This design was run with a modified .lib file in place of the original IHP SG13G2 PDK's. Gate delays, capacitances and power were changed (see the excerpt below), so these are not the results of the original IHP SG13G2. The PDK's .lef, .gds and wire RC files are unchanged.

### src/rtl/mac_pkg.sv
// Shared types and default widths for the MAC sequencing controller.
package mac_pkg;

  localparam int unsigned MacDataW = 32;
  localparam int unsigned MacAddrW = 10;
  localparam int unsigned MacLenW  = 10;

  typedef enum logic [2:0] {
    StIdle,
    StRun,
    StDrain,
    StCapt,
    StOut,
    StFin
  } mac_state_e;

endpackage

### src/rtl/mac_addr_gen.sv
// Element/vector counters and ifmap/weight address generation for one MAC job.
module mac_addr_gen
  import mac_pkg::*;
#(
  parameter int unsigned ADDR_W = MacAddrW,
  parameter int unsigned LEN_W  = MacLenW
) (
  input  logic              clk_i,
  input  logic              rst_ni,
  input  logic              load_i,
  input  logic              step_i,
  input  logic              next_vec_i,
  input  logic [LEN_W-1:0]  vec_len_i,
  input  logic [LEN_W-1:0]  num_vec_i,
  input  logic [ADDR_W-1:0] if_base_i,
  input  logic [ADDR_W-1:0] w_base_i,
  output logic [ADDR_W-1:0] if_addr_o,
  output logic [ADDR_W-1:0] w_addr_o,
  output logic              last_k_o,
  output logic              last_v_o
);

  logic [LEN_W-1:0]  vec_len_q, vec_len_d;
  logic [LEN_W-1:0]  num_vec_q, num_vec_d;
  logic [LEN_W-1:0]  k_q, k_d;
  logic [LEN_W-1:0]  v_q, v_d;
  logic [ADDR_W-1:0] if_base_q, if_base_d;
  logic [ADDR_W-1:0] row_q, row_d;
  logic [ADDR_W-1:0] if_addr_q, if_addr_d;
  logic [ADDR_W-1:0] w_addr_q, w_addr_d;

  assign last_k_o  = (k_q == vec_len_q - LEN_W'(1));
  assign last_v_o  = (v_q == num_vec_q - LEN_W'(1));
  assign if_addr_o = if_addr_q;
  assign w_addr_o  = w_addr_q;

  always_comb begin
    vec_len_d = vec_len_q;
    num_vec_d = num_vec_q;
    k_d       = k_q;
    v_d       = v_q;
    if_base_d = if_base_q;
    row_d     = row_q;
    if_addr_d = if_addr_q;
    w_addr_d  = w_addr_q;
    if (load_i) begin
      vec_len_d = vec_len_i;
      num_vec_d = num_vec_i;
      if_base_d = if_base_i;
      k_d       = '0;
      v_d       = '0;
      row_d     = w_base_i;
      if_addr_d = if_base_i;
      w_addr_d  = w_base_i;
    end else if (step_i && !last_k_o) begin
      k_d       = k_q + LEN_W'(1);
      if_addr_d = if_addr_q + ADDR_W'(1);
      w_addr_d  = w_addr_q + ADDR_W'(1);
    end else if (next_vec_i) begin
      // Weight rows are packed back to back, so each vector starts vec_len further on.
      k_d       = '0;
      v_d       = v_q + LEN_W'(1);
      row_d     = row_q + ADDR_W'(vec_len_q);
      if_addr_d = if_base_q;
      w_addr_d  = row_q + ADDR_W'(vec_len_q);
    end
  end

  always_ff @(posedge clk_i or negedge rst_ni) begin
    if (!rst_ni) begin
      vec_len_q <= '0;
      num_vec_q <= '0;
      k_q       <= '0;
      v_q       <= '0;
      if_base_q <= '0;
      row_q     <= '0;
      if_addr_q <= '0;
      w_addr_q  <= '0;
    end else begin
      vec_len_q <= vec_len_d;
      num_vec_q <= num_vec_d;
      k_q       <= k_d;
      v_q       <= v_d;
      if_base_q <= if_base_d;
      row_q     <= row_d;
      if_addr_q <= if_addr_d;
      w_addr_q  <= w_addr_d;
    end
  end

endmodule

### src/rtl/mac_seq_ctrl.sv
// Sequencer that streams buffer reads into a MAC and hands each dot product out.
// Optional stall counter output enabled by defining MAC_SEQ_PERF_CNT_EN.
module mac_seq_ctrl
  import mac_pkg::*;
#(
  parameter int unsigned DATA_W = MacDataW,
  parameter int unsigned ADDR_W = MacAddrW,
  parameter int unsigned LEN_W  = MacLenW
) (
  input  logic              clk,
  input  logic              reset,
  input  logic              start,
  input  logic [LEN_W-1:0]  vec_len,
  input  logic [LEN_W-1:0]  num_vec,
  input  logic [ADDR_W-1:0] if_base,
  input  logic [ADDR_W-1:0] w_base,
  output logic [ADDR_W-1:0] if_addr,
  output logic [ADDR_W-1:0] w_addr,
  output logic              rd_en,
  output logic              mac_en,
  output logic              mac_lastdata,
  input  logic [DATA_W-1:0] mac_acc,
  output logic              out_valid,
  input  logic              out_ready,
  output logic [DATA_W-1:0] out_data,
  output logic              busy,
  output logic              done
`ifdef MAC_SEQ_PERF_CNT_EN
  ,
  output logic [31:0]       stall_cnt
`endif
);

  mac_state_e        state_q, state_d;
  logic              rd_en_q, rd_en_d;
  logic              mac_en_q, mac_en_d;
  logic              mac_last_q, mac_last_d;
  logic              out_valid_q, out_valid_d;
  logic [DATA_W-1:0] out_data_q, out_data_d;
  logic              busy_q, busy_d;
  logic              done_q, done_d;
  logic              load, step, next_vec;
  logic              last_k, last_v;

  mac_addr_gen #(
    .ADDR_W(ADDR_W),
    .LEN_W (LEN_W)
  ) u_addr_gen (
    .clk_i     (clk),
    .rst_ni    (reset),
    .load_i    (load),
    .step_i    (step),
    .next_vec_i(next_vec),
    .vec_len_i (vec_len),
    .num_vec_i (num_vec),
    .if_base_i (if_base),
    .w_base_i  (w_base),
    .if_addr_o (if_addr),
    .w_addr_o  (w_addr),
    .last_k_o  (last_k),
    .last_v_o  (last_v)
  );

  always_comb begin
    state_d    = state_q;
    load       = 1'b0;
    step       = 1'b0;
    next_vec   = 1'b0;
    out_data_d = out_data_q;
    unique case (state_q)
      StIdle: begin
        if (start) begin
          if ((vec_len != '0) && (num_vec != '0)) begin
            state_d = StRun;
            load    = 1'b1;
          end else begin
            state_d = StFin;
          end
        end
      end
      StRun: begin
        step = 1'b1;
        if (last_k) state_d = StDrain;
      end
      StDrain: state_d = StCapt;
      StCapt: begin
        out_data_d = mac_acc;
        state_d    = StOut;
      end
      StOut: begin
        if (out_ready) begin
          if (last_v) begin
            state_d = StFin;
          end else begin
            state_d  = StRun;
            next_vec = 1'b1;
          end
        end
      end
      StFin:   state_d = StIdle;
      default: state_d = StIdle;
    endcase

    // Outputs are registered: they reflect the state being entered.
    rd_en_d     = (state_d == StRun);
    mac_en_d    = rd_en_q;
    mac_last_d  = rd_en_q && last_k;
    out_valid_d = (state_d == StOut);
    busy_d      = (state_d inside {StRun, StDrain, StCapt, StOut});
    done_d      = (state_d == StFin);
  end

  always_ff @(posedge clk or negedge reset) begin
    if (!reset) begin
      state_q     <= StIdle;
      rd_en_q     <= 1'b0;
      mac_en_q    <= 1'b0;
      mac_last_q  <= 1'b0;
      out_valid_q <= 1'b0;
      out_data_q  <= '0;
      busy_q      <= 1'b0;
      done_q      <= 1'b0;
    end else begin
      state_q     <= state_d;
      rd_en_q     <= rd_en_d;
      mac_en_q    <= mac_en_d;
      mac_last_q  <= mac_last_d;
      out_valid_q <= out_valid_d;
      out_data_q  <= out_data_d;
      busy_q      <= busy_d;
      done_q      <= done_d;
    end
  end

  assign rd_en        = rd_en_q;
  assign mac_en       = mac_en_q;
  assign mac_lastdata = mac_last_q;
  assign out_valid    = out_valid_q;
  assign out_data     = out_data_q;
  assign busy         = busy_q;
  assign done         = done_q;

`ifdef MAC_SEQ_PERF_CNT_EN
  logic [31:0] stall_q, stall_d;

  always_comb begin
    stall_d = stall_q;
    if ((state_q == StIdle) && start) begin
      stall_d = '0;
    end else if ((state_q == StOut) && !out_ready && (stall_q != '1)) begin
      stall_d = stall_q + 32'd1;
    end
  end

  always_ff @(posedge clk or negedge reset) begin
    if (!reset) stall_q <= '0;
    else        stall_q <= stall_d;
  end

  assign stall_cnt = stall_q;
`endif

endmodule

### config.mk
export PLATFORM = ihp-sg13g2
export DESIGN_NAME = mac_seq_ctrl
export DESIGN_NICKNAME = d
export VERILOG_FILES = /design/src/rtl/mac_pkg.sv /design/src/rtl/mac_addr_gen.sv /design/src/rtl/mac_seq_ctrl.sv
export SDC_FILE = /design/constraint.sdc
export NUM_CORES = 1
export LEC_CHECK = 0
export BUFFER_PORTS_ARGS = -buffer_cell sg13g2_buf_2
export CAP_MARGIN = 20
export CORE_AREA = 18 18 162 165
export DETAILED_ROUTE_END_ITERATION = 8
export DIE_AREA = 0 0 180 183
export LIB_FILES = /design/modified/sg13g2_stdcell_typ_1p20V_25C.lib
export PLACE_DENSITY = 0.87
export SYNTH_ARGS = -nofsm -noshare
export SYNTH_HDL_FRONTEND = slang
export SYNTH_SLANG_ARGS = --single-unit
### constraint.sdc
create_clock -name clk -period 12.2 [get_ports clk]
set_input_delay 1.22 -clock clk [delete_from_list [all_inputs] [get_ports clk]]
set_output_delay 1.22 -clock clk [all_outputs]
set_load 0.03 [all_outputs]
### ihp-sg13g2_excerpts/config.mk
# Some lines of ihp-sg13g2/config.mk
# A value set with ?= is a default, which the design's own settings replace.
export DONT_USE_CELLS += \
sg13g2_lgcp_1 \
sg13g2_sighold \
sg13g2_slgcp_1 \
sg13g2_dfrbp_2
export MIN_ROUTING_LAYER    ?= Metal2
export MAX_ROUTING_LAYER    ?= Metal5
### ihp-sg13g2_excerpts/tech.lef
# Some lines of ihp-sg13g2/lef/sg13g2_tech.lef
LAYER Metal1
  TYPE ROUTING ;
  DIRECTION HORIZONTAL ;
  PITCH 0.42 ;
  WIDTH 0.16 ;
END Metal1
LAYER Metal2
  TYPE ROUTING ;
  DIRECTION VERTICAL ;
  PITCH 0.48 ;
  WIDTH 0.20 ;
END Metal2
LAYER Metal3
  TYPE ROUTING ;
  DIRECTION HORIZONTAL ;
  PITCH 0.42 ;
  WIDTH 0.20 ;
END Metal3
LAYER Metal4
  TYPE ROUTING ;
  DIRECTION VERTICAL ;
  PITCH 0.48 ;
  WIDTH 0.20 ;
END Metal4
LAYER Metal5
  TYPE ROUTING ;
  DIRECTION HORIZONTAL ;
  PITCH 0.42 ;
  WIDTH 0.20 ;
END Metal5
# Some lines of ihp-sg13g2/lef/sg13g2_stdcell.lef
SITE CoreSite
  CLASS CORE ;
  SIZE 0.48 BY 3.78 ;
END CoreSite
### ihp-sg13g2_excerpts/setRC.tcl
# Some lines of ihp-sg13g2/setRC.tcl
# Resistance in kohm and capacitance in pF, per um of wire. Final timing uses extracted values instead.
set_layer_rc -layer Metal2 -resistance 2.53519E-03 -capacitance 1.69121E-04
set_layer_rc -layer Metal3 -resistance 1.54329E-03 -capacitance 1.82832E-04
set_layer_rc -layer Metal4 -resistance 6.31424E-04 -capacitance 1.66454E-04
set_layer_rc -layer Metal5 -resistance 6.84051E-04 -capacitance 8.57431E-05
set_wire_rc -signal -resistance 2.07259E-03 -capacitance 1.73072E-04
set_wire_rc -clock -resistance 2.48603E-03 -capacitance 1.44812E-04
### ihp-sg13g2_excerpts/modified/cells.lib
/* modified .lib: these are not the original PDK's values */
/* Excerpt of the modified library that the flow read. It holds, for a selection of cell families,
   the type with the most instances after synthesis (run 1). Some cells of the worst setup path
   after layout (run 1) are included. Delay tables are given for some arcs of that path, cut to the
   rows and columns near its slews and loads. The other tables are samples, cut to their first index
   points. Everything else is left out. */
/* /design/modified/sg13g2_stdcell_typ_1p20V_25C.lib (modified) */
library (sg13g2_stdcell_typ_1p20V_25C) {
  delay_model : table_lookup;
  capacitive_load_unit (1,pf);
  leakage_power_unit : "1pW";
  time_unit : "1ns";
  voltage_unit : "1V";
  nom_voltage : 1.2;
  power_lut_template (POWER_7x7ds1) {
    variable_1 : input_transition_time;
    variable_2 : total_output_net_capacitance;
  }
  lu_table_template (TIMING_DELAY_7x7ds1) {
    variable_1 : input_net_transition;
    variable_2 : total_output_net_capacitance;
  }
  power_lut_template (passive_POWER_7x1ds1) {
    variable_1 : input_transition_time;
  }
  cell (sg13g2_a21oi_1) {
    area : 9.072;
    cell_leakage_power : 108.753;
    pin (Y) {
      direction : "output";
      function : "!((A1*A2)+B1)";
      timing () {
        related_pin : "A2";
        timing_sense : negative_unate;
        timing_type : combinational;
        cell_fall (TIMING_DELAY_7x7ds1) {
          index_1 ("0.0186, 0.0966, 0.174");
          index_2 ("0.001, 0.0234, 0.039");
          values ( \
            "0.0813311, 0.257132, 0.376191", \
            "0.134897, 0.326584, 0.446631", \
            "0.170108, 0.386737, 0.511615" \
          );
        }
      }
    }
    pin (A1) {
      direction : "input";
      capacitance : 0.00400851;
    }
    pin (A2) {
      direction : "input";
      capacitance : 0.00405582;
    }
    pin (B1) {
      direction : "input";
      capacitance : 0.00382813;
    }
  }
  cell (sg13g2_and2_1) {
    area : 9.072;
    cell_leakage_power : 77.0616;
    pin (X) {
      direction : "output";
      function : "(A*B)";
    }
    pin (A) {
      direction : "input";
      capacitance : 0.00241543;
    }
    pin (B) {
      direction : "input";
      capacitance : 0.00240931;
    }
  }
  cell (sg13g2_and3_1) {
    area : 12.7008;
    pin (X) {
      direction : "output";
      function : "(A*B*C)";
      timing () {
        related_pin : "B";
        timing_sense : positive_unate;
        timing_type : combinational;
        cell_rise (TIMING_DELAY_7x7ds1) {
          index_1 ("0.3294, 0.6408");
          index_2 ("0.001, 0.0234");
          values ( \
            "0.335749, 0.481486", \
            "0.422761, 0.5812" \
          );
        }
      }
    }
    pin (A) {
      direction : "input";
      capacitance : 0.00240893;
    }
    pin (B) {
      direction : "input";
      capacitance : 0.00238869;
    }
    pin (C) {
      direction : "input";
      capacitance : 0.00239636;
    }
  }
  cell (sg13g2_buf_1) {
    area : 7.2576;
    cell_leakage_power : 104.801;
    pin (X) {
      direction : "output";
      function : "A";
      timing () {
        related_pin : "A";
        timing_sense : positive_unate;
        timing_type : combinational;
        cell_rise (TIMING_DELAY_7x7ds1) {
          index_1 ("0.0966, 0.174, 0.3294");
          index_2 ("0.0234, 0.039, 0.0648");
          values ( \
            "0.188027, 0.243023, 0.333509", \
            "0.215182, 0.270072, 0.360712", \
            "0.255407, 0.310194, 0.400424" \
          );
        }
      }
    }
    pin (A) {
      direction : "input";
      capacitance : 0.00210495;
    }
  }
  cell (sg13g2_dfrbpq_1) {
    area : 48.9888;
    cell_leakage_power : 505.411;
    pin (Q) {
      direction : "output";
      function : "IQ";
      timing () {
        related_pin : "CLK";
        timing_sense : non_unate;
        timing_type : rising_edge;
        cell_fall (TIMING_DELAY_7x7ds1) {
          index_1 ("0.0186, 0.0966, 0.174");
          index_2 ("0.0234, 0.039, 0.0648");
          values ( \
            "0.263489, 0.307101, 0.379082", \
            "0.311035, 0.35482, 0.426763", \
            "0.342855, 0.386592, 0.458513" \
          );
        }
      }
    }
    pin (CLK) {
      direction : "input";
      capacitance : 0.00335131;
      internal_power () {
        rise_power (passive_POWER_7x1ds1) {
          index_1 ("0.0186, 0.0966");
          values ( \
            "0.013698, 0.013219" \
          );
        }
      }
    }
    pin (D) {
      direction : "input";
      capacitance : 0.00171774;
    }
    pin (RESET_B) {
      direction : "input";
      capacitance : 0.00615486;
    }
    ff (IQ,IQN) {
      clear : "RESET_B'";
      clocked_on : "CLK";
      next_state : "D";
    }
  }
  cell (sg13g2_inv_1) {
    area : 5.4432;
    cell_leakage_power : 68.6735;
    pin (Y) {
      direction : "output";
      function : "!(A)";
      timing () {
        related_pin : "A";
        timing_sense : negative_unate;
        timing_type : combinational;
        cell_rise (TIMING_DELAY_7x7ds1) {
          index_1 ("0.0186, 0.0966");
          index_2 ("0.001, 0.0234, 0.039");
          values ( \
            "0.041335, 0.170643, 0.257555", \
            "0.0800651, 0.256032, 0.346407" \
          );
        }
      }
    }
    pin (A) {
      direction : "input";
      capacitance : 0.00278143;
    }
  }
  cell (sg13g2_mux2_1) {
    area : 18.144;
    cell_leakage_power : 216.778;
    pin (X) {
      direction : "output";
      function : "(!S*A0)+(S*A1)";
      timing () {
        related_pin : "A1";
        timing_sense : positive_unate;
        timing_type : combinational;
        cell_rise (TIMING_DELAY_7x7ds1) {
          index_1 ("0.0186, 0.0966, 0.174");
          index_2 ("0.001, 0.0234");
          values ( \
            "0.140557, 0.279646", \
            "0.203072, 0.34527", \
            "0.244988, 0.391985" \
          );
        }
      }
      internal_power () {
        related_pin : "S";
        rise_power (POWER_7x7ds1) {
          index_1 ("0.0186, 0.0966");
          index_2 ("0.001, 0.0234");
          values ( \
            "0.0112552, 0.0117271", \
            "0.0111419, 0.0115899" \
          );
        }
      }
    }
    pin (A0) {
      direction : "input";
      capacitance : 0.00239127;
    }
    pin (A1) {
      direction : "input";
      capacitance : 0.00248076;
    }
    pin (S) {
      direction : "input";
      capacitance : 0.00434327;
    }
  }
  cell (sg13g2_nand2_1) {
    area : 7.2576;
    cell_leakage_power : 60.9342;
    pin (Y) {
      direction : "output";
      function : "!(A*B)";
    }
    pin (A) {
      direction : "input";
      capacitance : 0.0031168;
    }
    pin (B) {
      direction : "input";
      capacitance : 0.00321637;
    }
  }
  cell (sg13g2_nand2_2) {
    area : 10.8864;
    pin (Y) {
      direction : "output";
      function : "!(A*B)";
      timing () {
        related_pin : "A";
        timing_sense : negative_unate;
        timing_type : combinational;
        cell_fall (TIMING_DELAY_7x7ds1) {
          index_1 ("0.6408, 1.263");
          index_2 ("0.001, 0.0468, 0.078");
          values ( \
            "0.195702, 0.68306, 0.891892", \
            "0.259575, 0.921867, 1.19602" \
          );
        }
      }
    }
    pin (A) {
      direction : "input";
      capacitance : 0.00603895;
    }
    pin (B) {
      direction : "input";
      capacitance : 0.00617018;
    }
  }
  cell (sg13g2_nor2_1) {
    area : 7.2576;
    cell_leakage_power : 72.9727;
    pin (Y) {
      direction : "output";
      function : "!(A+B)";
    }
    pin (A) {
      direction : "input";
      capacitance : 0.00380085;
    }
    pin (B) {
      direction : "input";
      capacitance : 0.00364882;
    }
  }
  cell (sg13g2_nor4_2) {
    area : 21.7728;
    pin (Y) {
      direction : "output";
      function : "!(A+B+C+D)";
      timing () {
        related_pin : "A";
        timing_sense : negative_unate;
        timing_type : combinational;
        cell_rise (TIMING_DELAY_7x7ds1) {
          index_1 ("0.0966, 0.174");
          index_2 ("0.001, 0.0468");
          values ( \
            "0.28152, 0.848967", \
            "0.315827, 0.889207" \
          );
        }
      }
    }
    pin (A) {
      direction : "input";
      capacitance : 0.0071986;
    }
    pin (B) {
      direction : "input";
      capacitance : 0.00714645;
    }
    pin (C) {
      direction : "input";
      capacitance : 0.00709007;
    }
    pin (D) {
      direction : "input";
      capacitance : 0.00691746;
    }
  }
  cell (sg13g2_o21ai_1) {
    area : 9.072;
    cell_leakage_power : 97.5128;
    pin (Y) {
      direction : "output";
      function : "!((A1+A2)*B1)";
      timing () {
        related_pin : "A1";
        timing_sense : negative_unate;
        timing_type : combinational;
        cell_rise (TIMING_DELAY_7x7ds1) {
          index_1 ("0.0966, 0.174, 0.3294");
          index_2 ("0.039, 0.0648");
          values ( \
            "0.469137, 0.697833", \
            "0.505421, 0.734388", \
            "0.576747, 0.808269" \
          );
        }
      }
    }
    pin (A1) {
      direction : "input";
      capacitance : 0.00306811;
    }
    pin (A2) {
      direction : "input";
      capacitance : 0.00303995;
    }
    pin (B1) {
      direction : "input";
      capacitance : 0.00292076;
    }
  }
  cell (sg13g2_or2_1) {
    area : 9.072;
    cell_leakage_power : 119.491;
    pin (X) {
      direction : "output";
      function : "(A+B)";
    }
    pin (A) {
      direction : "input";
      capacitance : 0.00229594;
    }
    pin (B) {
      direction : "input";
      capacitance : 0.00213632;
    }
  }
  cell (sg13g2_or4_1) {
    area : 14.5152;
    pin (X) {
      direction : "output";
      function : "(A+B+C+D)";
      timing () {
        related_pin : "A";
        timing_sense : positive_unate;
        timing_type : combinational;
        cell_fall (TIMING_DELAY_7x7ds1) {
          index_1 ("0.0966, 0.174, 0.3294");
          index_2 ("0.001, 0.0234");
          values ( \
            "0.367642, 0.518059", \
            "0.40032, 0.55182", \
            "0.449066, 0.604291" \
          );
        }
      }
    }
    pin (A) {
      direction : "input";
      capacitance : 0.0024067;
    }
    pin (B) {
      direction : "input";
      capacitance : 0.00232235;
    }
    pin (C) {
      direction : "input";
      capacitance : 0.00229188;
    }
    pin (D) {
      direction : "input";
      capacitance : 0.00221553;
    }
  }
  cell (sg13g2_xnor2_1) {
    area : 14.5152;
    cell_leakage_power : 112.965;
    pin (Y) {
      direction : "output";
      function : "!(A^B)";
      timing () {
        related_pin : "A";
        timing_sense : non_unate;
        timing_type : combinational;
        cell_rise (TIMING_DELAY_7x7ds1) {
          index_1 ("0.0186, 0.0966, 0.174");
          index_2 ("0.001, 0.0234, 0.039");
          values ( \
            "0.0875777, 0.300128, 0.444919", \
            "0.13192, 0.351919, 0.497295", \
            "0.159466, 0.396651, 0.543283" \
          );
        }
      }
      internal_power () {
        related_pin : "B";
        rise_power (POWER_7x7ds1) {
          index_1 ("0.0186, 0.0966");
          index_2 ("0.001, 0.0234");
          values ( \
            "0.00875013, 0.00871376", \
            "0.00837922, 0.00855263" \
          );
        }
      }
    }
    pin (A) {
      direction : "input";
      capacitance : 0.00590288;
    }
    pin (B) {
      direction : "input";
      capacitance : 0.00534273;
    }
  }
}
# results with the modified .lib
Cells and area after synthesis (run 1), for the excerpt's cell types
Cells by type
  dfrbpq_1: count 121, area of all instances 5927.6 um^2
  mux2_1: count 76, area of all instances 1378.9 um^2
  nor2_1: count 58, area of all instances 420.9 um^2
  nand2_1: count 55, area of all instances 399.2 um^2
  o21ai_1: count 51, area of all instances 462.7 um^2
  a21oi_1: count 43, area of all instances 390.1 um^2
  xnor2_1: count 37, area of all instances 537.1 um^2
  inv_1: count 31, area of all instances 168.7 um^2
  buf_1: count 30, area of all instances 217.7 um^2
  and2_1: count 23, area of all instances 208.7 um^2
  or2_1: count 6, area of all instances 54.4 um^2
  or4_1: count 4, area of all instances 58.1 um^2
  and3_1: count 3, area of all instances 38.1 um^2
  nor4_2: count 2, area of all instances 43.5 um^2
  nand2_2: count 2, area of all instances 21.8 um^2
  types not in the excerpt (24): count 173, area of all instances 2069.8 um^2
  total: count 715, area of all instances 12397.4 um^2

Slew, load and delay along the final worst setup path (run 1)
Loads are pin plus wire capacitance. Wire resistance can move a delay away from a plain table lookup.
Start of the path
  kind: register to register
  launch clock arrival: 0.4664 ns
Arcs
  dfrbpq_1: arc CLK->Q, edges rise->fall, wire delay to the input 0.0000 ns, input slew 0.0314 ns, load 0.0295 pF, cell delay 0.2881 ns, arrival at the output 0.7545 ns
  nor4_2: arc A->Y, edges fall->rise, wire delay to the input 0.0006 ns, input slew 0.1211 ns, load 0.0296 pF, cell delay 0.6471 ns, arrival at the output 1.4022 ns
  and3_1: arc B->X, edges rise->rise, wire delay to the input 0.0004 ns, input slew 0.6182 ns, load 0.0169 pF, cell delay 0.5282 ns, arrival at the output 1.9307 ns
  mux2_1: arc A1->X, edges rise->rise, wire delay to the input 0.0003 ns, input slew 0.1708 ns, load 0.0061 pF, cell delay 0.2764 ns, arrival at the output 2.2074 ns
  a21oi_1: arc A2->Y, edges rise->fall, wire delay to the input 0.0001 ns, input slew 0.0910 ns, load 0.0051 pF, cell delay 0.1655 ns, arrival at the output 2.3729 ns
  or4_1: arc A->X, edges fall->fall, wire delay to the input 0.0000 ns, input slew 0.1734 ns, load 0.0082 pF, cell delay 0.4486 ns, arrival at the output 2.8216 ns
  o21ai_1: arc A1->Y, edges fall->rise, wire delay to the input 0.0001 ns, input slew 0.0998 ns, load 0.0592 pF, cell delay 0.6489 ns, arrival at the output 3.4705 ns
  nand2_2: arc A->Y, edges rise->fall, wire delay to the input 0.0008 ns, input slew 0.7706 ns, load 0.0194 pF, cell delay 0.4198 ns, arrival at the output 3.8911 ns
  nand3_1: arc C->Y, edges fall->rise, wire delay to the input 0.0000 ns, input slew 0.3406 ns, load 0.0167 pF, cell delay 0.3854 ns, arrival at the output 4.2765 ns
  buf_1: arc A->X, edges rise->rise, wire delay to the input 0.0002 ns, input slew 0.2904 ns, load 0.0488 pF, cell delay 0.3339 ns, arrival at the output 4.6106 ns
  buf_1: arc A->X, edges rise->rise, wire delay to the input 0.0011 ns, input slew 0.2573 ns, load 0.0418 pF, cell delay 0.3008 ns, arrival at the output 4.9125 ns
  buf_1: arc A->X, edges rise->rise, wire delay to the input 0.0009 ns, input slew 0.2216 ns, load 0.0346 pF, cell delay 0.2669 ns, arrival at the output 5.1803 ns
  nand2_1: arc B->Y, edges rise->fall, wire delay to the input 0.0001 ns, input slew 0.1856 ns, load 0.0058 pF, cell delay 0.2011 ns, arrival at the output 5.3815 ns
  o21ai_1: arc B1->Y, edges fall->rise, wire delay to the input 0.0001 ns, input slew 0.1231 ns, load 0.0047 pF, cell delay 0.0923 ns, arrival at the output 5.4738 ns
At the end point
  arrival: 5.4738 ns
  required time: 12.4754 ns
  setup slack: 7.0015 ns

# results with the modified .lib
==> impl_metrics.csv, run 1 <==
group,metric,value,unit
status,outcome,"finished, violations left",
status,violations,"fanout limit",
worst_hold_path,hold_depth,0,
floorplan,core,20600,um2
global_route,grt_pass1_wl,40000,um
clock_tree,cts_setup_buffers,0,
critical_path,required,12.48,ns
finish,antenna_cells,0,
worst_hold_path,hold_start,"rd_en$_DFF_PN0_",
synth,synth_compound_area_frac,0.0907,
synth,netlist_area,12400,um2
clock_tree,clk_latency,0.47,ns
place,gp_congestion,0.572,
sta,fin_ws,7.00,ns
clock_tree,cts_resized,0,
synth,synth-xor-area-share,0.0714,
floorplan,die_y,183,um
sta,rsz0062_at_grt,"no",
clock_tree,cts_buffer_depth,3,
synth,synth_top_flop_cell,"dfrbpq_1",
detailed_routing,wl_metal4,1050,um
detailed_routing,drt-metal2-wl,12700,um
critical_path,end_kind,"flop",
clock_tree,cts_max_level,5,
global_route,grt_pass1_vias,5885,
global_route,grt_max_degree,17,
sta,slew-limit-headroom,0.693,
detailed_routing,drt_wl_total,25300,um
power,fin_total_pwr,2.47,mW
worst_hold_path,hold_path_class,"reg -> reg",
detailed_routing,wl_metal3,11600,um
clock_tree,cts.sinks,121,
critical_path,reg2regPathDepth,13,
clock_tree,numCtsBuffers,49,
sta,worst_pin_slew,0.771,ns
synth,yosysTopAreaCell,"dfrbpq_1",
synth,synthTopCellsByCount,"dfrbpq_1 (121), mux2_1 (76), nor2_1 (58), nand2_1 (55), o21ai_1 (51)",
clock_tree,path_clk_slew,0.03,ns
power,leakage,412,nW
synth,syn_nets,791,
floorplan,io_pins,134,
finish,nets,975,
clock_tree,clockRootBuffer,"buf_8",
sta,drv_fanout,1,
sta,max_clock_freq,192,MHz
critical_path,timing.rr.end,"u_addr_gen.if_addr_o[1]$_DFFE_PN0P_",
critical_path,cp_max_fo,8,
synth,ys_seq_area_frac,0.478,
critical_path,crit_type,"reg -> reg",
synth,yosysMostFrequentCell,"dfrbpq_1",
synth,yosys.area_share.simple,0.182,
sta,layout_worst_path_cycle_share,0.426,
finish,layout-drive-gt1-share,0.227,
power,peakVddDrop,0.00260,V
job,max_cap_viol_count,0,
synth,synthMuxAreaShare,0.111,
place,pre_cts_ws,7.13,ns
detailed_routing,ant_nets,0,
synth,postSynthAreaPerCell,17.3,um2
place,dp_hpwl,19200,um
detailed_routing,dr.pass1.iters,5,
worst_hold_path,whs_endpoint,"mac_en$_DFF_PN0_",
synth,synth_warnings,1,
sta,finalSetupTns,0,ns
synth,synth_comb_area_leader,"simple AND/OR/NAND/NOR gates",
critical_path,rrSetupSlack,7.00,ns
floorplan,taps,0,
synth,syn_inst,715,
detailed_routing,drc,0,
clock_tree,cts_hold_buf,0,
detailed_routing,drt_iter0_markers,400,
sta,setup_viol,0,
sta,fin_skew,0.00845,ns
critical_path,crit_arrival,5.47,ns
synth,yosysUniqueCellTypes,39,
synth,synth_top_area_share,0.478,
synth,ys_ff_latch,121,
global_route,antenna_found_initial,0,
clock_tree,cts_tree,"built",
finish,design_area,15000,um2
sta,finalHoldViolCount,0,
power,p_per_area,165,nW/um2
place,place_area,13400,um2
synth,synth_area_leaders,"dfrbpq_1 (48%), mux2_1 (11%), xnor2_1 (4.3%), o21ai_1 (3.7%), nor2_1 (3.4%)",
detailed_routing,drt-vias-per-instance,6.43,
critical_path,reg2reg_from,"u_addr_gen.num_vec_q[0]$_DFFE_PN0P_",
sta,drv_slew,0,
sta,fin_crit,5.20,ns
place,io_buffer_count,133,
global_route,track_usage,0.104,
finish,areaGrowthSynthToFinish,20.9,%
floorplan,initial_core_util,0.601,
detailed_routing,drt-wirelength-per-cell,28.0,um
floorplan,rows,38,
global_route,grt_overflow_total,0,
detailed_routing,vias,5812,
floorplan,dieWidth,180,um
critical_path,critPathLaunchType,"flop",
floorplan,die-area,32900,um2
## worst max-delay path, stage by stage, from the launching register on
cell and delay (ns):
dfrbpq_1 0.29, nor4_2 0.65, and3_1 0.53, mux2_1 0.28
a21oi_1 0.17, or4_1 0.45, o21ai_1 0.65, nand2_2 0.42
nand3_1 0.39, buf_1 0.33, buf_1 0.30, buf_1 0.27
nand2_1 0.20, o21ai_1 0.09
## kinds of logic after synthesis
group | after synthesis
xor+xnor | 61
mux | 76
simple gates | 251
buf+inv | 90
flops | 121
compound gates | 116
## cells in the final DEF, fill, tap and decap left out, types with 4 or more instances in the layout
cell type	instances
a21o_1	4
a21oi_1	43
a221oi_1	6
a22oi_1	11
and2_1	23
buf_1	58
buf_16	16
buf_2	133
buf_4	7
buf_8	33
dfrbpq_1	121
inv_1	31
mux2_1	76
nand2_1	55
nand2b_1	5
nand3_1	23
nand3b_1	7
nand4_1	9
nor2_1	58
nor2_2	4
nor2b_1	14
nor3_1	16
nor4_1	9
o21ai_1	51
or2_1	6
or3_1	4
or4_1	4
xnor2_1	37
xor2_1	24
## state kept, by name, indices dropped and copies added, names as in the netlist, 3 cells and up
| register | count |
|---|---|
| u_addr_gen.vec_len_q | 10 |
| u_addr_gen.row_q | 10 |
| u_addr_gen.k_q | 10 |
| state_q | 3 |
| u_addr_gen.v_q | 10 |
| u_addr_gen.if_addr_o | 10 |
| u_addr_gen.num_vec_q | 10 |
| out_data | 32 |
| u_addr_gen.w_addr_o | 10 |
| u_addr_gen.if_base_q | 10 |
## area by class of cell
type,count,area [um2]
clock buffers,56,1610
flip-flops and latches,121,5930
repair buffers,191,1630
multi-input cells,504,5640
fillers,852,5630
inverters,32,180
## per-stage QoR
stage	utilization	std cells	hold WS [ns]
final	0.727	904	0.294
after global routing	0.727	904	0.323
after CTS	0.727	904	0.307
after detailed placement	0.649	848	0.298
after global placement	0.649	848	0.300
after floorplan	-	715	0.380
## worst max path at each step
stage | cells past startpoint | end | start | slack [ns]
2_1_floorplan | 13 | u_addr_gen.v_q[9]$_DFFE_PN0P_ | u_addr_gen.num_vec_q[0]$_DFFE_PN0P_ | 8.38
3_3_place_gp | 13 | u_addr_gen.if_addr_o[3]$_DFFE_PN0P_ | u_addr_gen.num_vec_q[0]$_DFFE_PN0P_ | 7.45
3_5_place_dp | 13 | u_addr_gen.if_addr_o[3]$_DFFE_PN0P_ | u_addr_gen.num_vec_q[0]$_DFFE_PN0P_ | 7.13
4_1_cts | 11 | u_addr_gen.row_q[9]$_DFFE_PN0P_ | u_addr_gen.num_vec_q[0]$_DFFE_PN0P_ | 7.08
5_1_grt | 13 | u_addr_gen.if_addr_o[1]$_DFFE_PN0P_ | u_addr_gen.num_vec_q[0]$_DFFE_PN0P_ | 6.59
6_report | 13 | u_addr_gen.if_addr_o[1]$_DFFE_PN0P_ | u_addr_gen.num_vec_q[0]$_DFFE_PN0P_ | 7.00
## where the power goes
group	internal, mW	switching (mW)	total, mW
clock	0.483	0.158	0.642
sequential	0.952	0.108	1.06
combinational	0.380	0.386	0.766
## metal layers
layer | global-route usage | part of all wire | vias up
Metal3 | 0.165 | 0.46 | 192
Metal1 | - | - | 2919
Metal2 | 0.264 | 0.50 | 2697
Metal4 | 0.00124 | 0.042 | 4
Metal5 | 0 | 0.0010 | -
(Power assumes the default switching activity.)
==> run 2, diff against run 1 <==
Settings changed: CORE_AREA 18 18 162 165 to 18 18 167 170, DIE_AREA 0 0 180 183 to 0 0 185 188, PLACE_DENSITY 0.87 to 0.82.
Clock period 12.2 ns to 4.83 ns, I/O delays scaled along.
# results with the modified .lib
==> impl_metrics.csv, run 2 (same netlist as run 1, synthesis figures left out) <==
group,metric,value,unit
status,outcome,"finished, violations left",
status,violations,"fanout limit",
finish,antenna_cells,0,
finish,areaGrowthSynthToFinish,21.3,%
finish,final_cell_mix,"buf_2 (135), dfrbpq_1 (121), mux2_1 (76)",
finish,layout_commonest_cell,"buf_2",
floorplan,core,21900,um2
sta,finalHoldViolCount,0,
clock_tree,clk_latency,0.47,ns
critical_path,crit_arrival,4.67,ns
detailed_routing,wl_metal3,12000,um
sta,drv_fanout,1,
floorplan,initial_core_util,0.567,
sta,rsz0062_at_grt,"no",
critical_path,end_kind,"flop",
detailed_routing,dr.pass1.iters,4,
clock_tree,cts_buffer_depth,3,
floorplan,rows,39,
sta,finalSetupTns,0,ns
global_route,grt_overflow_total,0,
floorplan,die_y,188,um
job,max_cap_viol_count,0,
global_route,grt_pass1_vias,5962,
power,leakage,466,nW
detailed_routing,drt-wirelength-per-cell,28.3,um
floorplan,taps,0,
sta,slew-limit-headroom,0.766,
place,dp_hpwl,19500,um
detailed_routing,vias,5859,
global_route,track_usage,0.0979,
clock_tree,clockRootBuffer,"buf_8",
critical_path,critPathLaunchType,"flop",
global_route,antenna_found_initial,0,
critical_path,timing.rr.end,"u_addr_gen.row_q[9]$_DFFE_PN0P_",
critical_path,reg2reg_from,"u_addr_gen.num_vec_q[1]$_DFFE_PN0P_",
critical_path,cp_slowest_cell,"nor2_2",
detailed_routing,drt_iter0_markers,401,
critical_path,critical_path.cell_chain,"nor4_2, buf_2, and3_1, nor2b_2, mux2_1, a22oi_1, o21ai_1, buf_1, nor2_2, buf_1, nand4_1, a221oi_1, nor4_1",
detailed_routing,drt_wl_total,25800,um
critical_path,reg2regPathDepth,13,
floorplan,io_pins,134,
sta,hold_ws,0.284,ns
critical_path,rrSetupSlack,0.42,ns
power,p_per_area,415,nW/um2
detailed_routing,wl_metal4,1050,um
global_route,grt_max_degree,17,
clock_tree,path_clk_slew,0.03,ns
critical_path,required,5.08,ns
floorplan,die-area,34800,um2
clock_tree,cts_tree,"built",
clock_tree,numCtsBuffers,49,
critical_path,cpMostUsedCell,"buf_1",
global_route,grt_pass1_wl,39900,um
worst_hold_path,hold_path_class,"in -> reg",
detailed_routing,ant_nets,0,
place,gp_congestion,0.521,
critical_path,crit_type,"reg -> reg",
finish,largest_reg_flops,32,
clock_tree,cts.sinks,121,
sta,fin_crit,4.41,ns
sta,layout_worst_path_cycle_share,0.914,
critical_path,critPathMaxStageDelay,0.41,ns
sta,setup_viol,0,
floorplan,dieWidth,185,um
critical_path,startpoint,"u_addr_gen.num_vec_q[1]$_DFFE_PN0P_",
clock_tree,cts_hold_buf,0,
power,peakVddDrop,0.00345,V
critical_path,crit_end,"u_addr_gen.row_q[9]$_DFFE_PN0P_",
sta,max_clock_freq,227,MHz
sta,fin_skew,0.00953,ns
critical_path,cp_max_fo,8,
finish,nets,982,
detailed_routing,drt-vias-per-instance,6.43,
sta,drv_slew,0,
detailed_routing,drc,0,
power,fin_total_pwr,6.25,mW
detailed_routing,top_layer_used,"Metal4",
clock_tree,cts_max_level,5,
clock_tree,cts_resized,0,
sta,worst_pin_slew,0.586,ns
finish,layout-drive-gt1-share,0.227,
detailed_routing,drt-metal2-wl,12800,um
place,io_buffer_count,133,
## run 2: worst min path at each step
stage | from | endpoint | slack (ns) | cells after the start
2_1_floorplan | rd_en$_DFF_PN0_ | mac_en$_DFF_PN0_ | 0.38 | 0
3_3_place_gp | rd_en$_DFF_PN0_ | mac_en$_DFF_PN0_ | 0.34 | 0
3_5_place_dp | rd_en$_DFF_PN0_ | mac_en$_DFF_PN0_ | 0.34 | 0
4_1_cts | num_vec[6] | u_addr_gen.num_vec_q[6]$_DFFE_PN0P_ | 0.25 | 3
5_1_grt | vec_len[3] | u_addr_gen.vec_len_q[3]$_DFFE_PN0P_ | 0.28 | 3
6_report | vec_len[3] | u_addr_gen.vec_len_q[3]$_DFFE_PN0P_ | 0.28 | 3
## run 2: repair_timing
item	4_1_cts	5_1_grt
setup endpoints to repair	0	16
setup buffers	0	6
hold endpoints to repair	0	0
## run 2: cell type report
type                            count  area [um2]
Timing Repair Buffer              198        1680
Multi-Input combinational cell    504        5640
Clock buffer                       56        1610
Fill cell                         968        6830
Sequential cell                   121        5930
Inverter                           32         180
## run 2: metrics by stage
| stage | utilization | cell area [um2] | std cells | worst slack [ns] |
|---|---|---|---|---|
| after CTS | 0.686 | 15000 | 905 | 0.115 |
| after global routing | 0.688 | 15000 | 911 | 0.0941 |
| after detailed placement | 0.612 | 13400 | 849 | 0.254 |
| after global placement | 0.612 | 13400 | 849 | 0.419 |
| after floorplan | - | 12400 | 715 | 1.01 |
| final | 0.688 | 15000 | 911 | 0.415 |
## run 2: critical path: cells and delay by family, from the launching register on
family          cells  cell delay, ns
flops               1            0.28
compound gates      3            0.76
simple gates        6            1.98
buf+inv             3            0.80
mux                 1            0.39
## run 2: routing by layer
layer	global-route usage	vias to the layer above
Metal1	-	2925
Metal2	0.240	2733
Metal3	0.159	201
Metal4	0.00101	0
Metal5	0	-
## run 2: power breakdown
part | total, mW | internal [mW] | switching, mW
logic | 1.95 | 0.968 | 0.986
registers | 2.67 | 2.40 | 0.264
clock network | 1.62 | 1.22 | 0.403
total | 6.25 | 4.59 | 1.65
==> run 3, diff against run 2 <==
Clock period 4.83 ns to 4.2 ns, I/O delays scaled along.
# results with the modified .lib
==> impl_metrics.csv, run 3 (same netlist as run 1, synthesis figures left out) <==
group,metric,value,unit
detailed_routing,top_layer_used,"Metal5",
detailed_routing,ant_nets,0,
critical_path,crit_arrival,4.22,ns
sta,fin_skew,0.00688,ns
global_route,track_usage,0.0977,
worst_hold_path,hold_depth,3,
critical_path,crit_type,"reg -> reg",
critical_path,crit_buf_inv,5,
critical_path,critical_path.cell_chain,"nor4_2, buf_2, nand4_1, nand2b_1, mux2_1, nand4_1, buf_1, nor3_2, o21ai_1, nand3_1, buf_2, buf_1, buf_1, nor2_1, a21oi_1",
finish,largest_reg_flops,32,
floorplan,dieWidth,185,um
critical_path,reg2reg_from,"u_addr_gen.vec_len_q[2]$_DFFE_PN0P_",
clock_tree,clockRootBuffer,"buf_8",
global_route,grt_overflow_total,0,
detailed_routing,drc,0,
clock_tree,cts.sinks,121,
global_route,grt_max_degree,17,
critical_path,required,4.47,ns
job,max_cap_viol_count,0,
floorplan,taps,0,
sta,rsz0062_at_grt,"yes",
finish,instances_no_fill,929,
detailed_routing,drt-vias-per-instance,6.42,
finish,layout-drive-gt1-share,0.235,
detailed_routing,drt-metal2-wl,12600,um
clock_tree,cts_max_level,5,
finish,areaGrowthSynthToFinish,22.6,%
clock_tree,path_clk_slew,0.03,ns
sta,layout_worst_path_cycle_share,0.940,
critical_path,critPathLaunchType,"flop",
status,violations,"fanout limit",
floorplan,die_y,188,um
power,leakage,463,nW
critical_path,cpMostUsedCell,"buf_1",
sta,drv_fanout,1,
place,gp_congestion,0.516,
clock_tree,cts_tree,"built",
finish,antenna_cells,0,
place,place_inst,856,
power,fin_total_pwr,7.21,mW
detailed_routing,drt_wl_total,25700,um
critical_path,end_kind,"flop",
detailed_routing,drt-wirelength-per-cell,27.7,um
floorplan,die-area,34800,um2
critical_path,cp_max_fo,8,
floorplan,io_pins,134,
sta,finalHoldViolCount,0,
critical_path,critPathMaxStageDelay,0.33,ns
critical_path,timing.rr.end,"u_addr_gen.if_addr_o[3]$_DFFE_PN0P_",
power,p_per_area,474,nW/um2
critical_path,cp_slowest_cell,"nor4_2",
finish,layout_commonest_cell,"buf_2",
clock_tree,cts_buffer_depth,3,
place,pre_cts_ws,-0.0152,ns
finish,nets,1000,
sta,drv_slew,0,
sta,setup_viol,0,
sta,fin_ws,0.252,ns
floorplan,initial_core_util,0.567,
global_route,grt_pass1_wl,39800,um
floorplan,rows,39,
sta,fin_crit,3.95,ns
finish,final_cell_mix,"buf_2 (142), dfrbpq_1 (121), mux2_1 (76)",
place,io_buffer_count,133,
detailed_routing,wl_metal4,964,um
clock_tree,numCtsBuffers,49,
critical_path,rrSetupSlack,0.25,ns
clock_tree,clk_latency,0.47,ns
finish,design_area,15200,um2
detailed_routing,wl_metal3,12200,um
critical_path,reg2regPathDepth,15,
sta,max_clock_freq,253,MHz
place,dp_hpwl,19500,um
worst_hold_path,whs_endpoint,"u_addr_gen.num_vec_q[4]$_DFFE_PN0P_",
worst_hold_path,hold_path_class,"in -> reg",
critical_path,startpoint,"u_addr_gen.vec_len_q[2]$_DFFE_PN0P_",
global_route,grt_pass1_vias,5923,
detailed_routing,dr.pass1.iters,4,
place,place_area,13400,um2
detailed_routing,drt_iter0_markers,412,
status,outcome,"finished, violations left",
clock_tree,cts_hold_buf,0,
sta,worst_pin_slew,0.514,ns
global_route,antenna_found_initial,0,
critical_path,critPathTopFamily,"simple AND/OR/NAND/NOR gates",
sta,slew-limit-headroom,0.795,
floorplan,core,21900,um2
power,peakVddDrop,0.00490,V
worst_hold_path,hold_start,"num_vec[4]",
detailed_routing,vias,5966,
## run 3: worst min-delay path: stages
cell	delay, ns
buf_2	0.08
nand2_1	0.07
o21ai_1	0.06
## run 3: per-layer routing
| metal | global-route usage | vias up |
|---|---|---|
| Metal3 | 0.164 | 191 |
| Metal5 | 0 | - |
| Metal4 | 0.000880 | 2 |
| Metal1 | - | 2956 |
| Metal2 | 0.233 | 2817 |
## run 3: area by class of cell
type	instances	area [um2]
timing repair buffer	216	1830
sequential	121	5930
clock buffer	56	1610
multi-input combinational	504	5660
fill	933	6660
inverter	32	181
## run 3: repair_timing
item,4_1_cts,5_1_grt
pin swaps,0,8
resized for setup,0,3
setup buffers,2,15
endpoints found under the setup margin,1,34
gates cloned,0,0
## run 3: worst max path at each step
stage	to	slack (ns)	depth (start not counted)
floorplan	u_addr_gen.v_q[9]$_DFFE_PN0P_	0.38	13
global route	u_addr_gen.if_addr_o[3]$_DFFE_PN0P_	-0.05	14
CTS	u_addr_gen.if_addr_o[3]$_DFFE_PN0P_	0.01	14
finish	u_addr_gen.if_addr_o[3]$_DFFE_PN0P_	0.25	15
detailed placement	u_addr_gen.w_addr_o[9]$_DFFE_PN0P_	-0.02	10
global placement	u_addr_gen.w_addr_o[9]$_DFFE_PN0P_	0.26	10
## run 3: power breakdown
group | internal (mW) | switching, mW
clock | 1.40 | 0.454
sequential | 2.77 | 0.314
combinational | 1.14 | 1.13
## run 3: through the flow
step	util	TNS, ns	hold slack [ns]
after floorplan	-	0	0.380
after global placement	0.615	0	0.338
after detailed placement	0.615	-0.0152	0.339
after CTS	0.689	0	0.203
after global routing	0.695	-0.0796	0.214
final	0.695	0	0.227
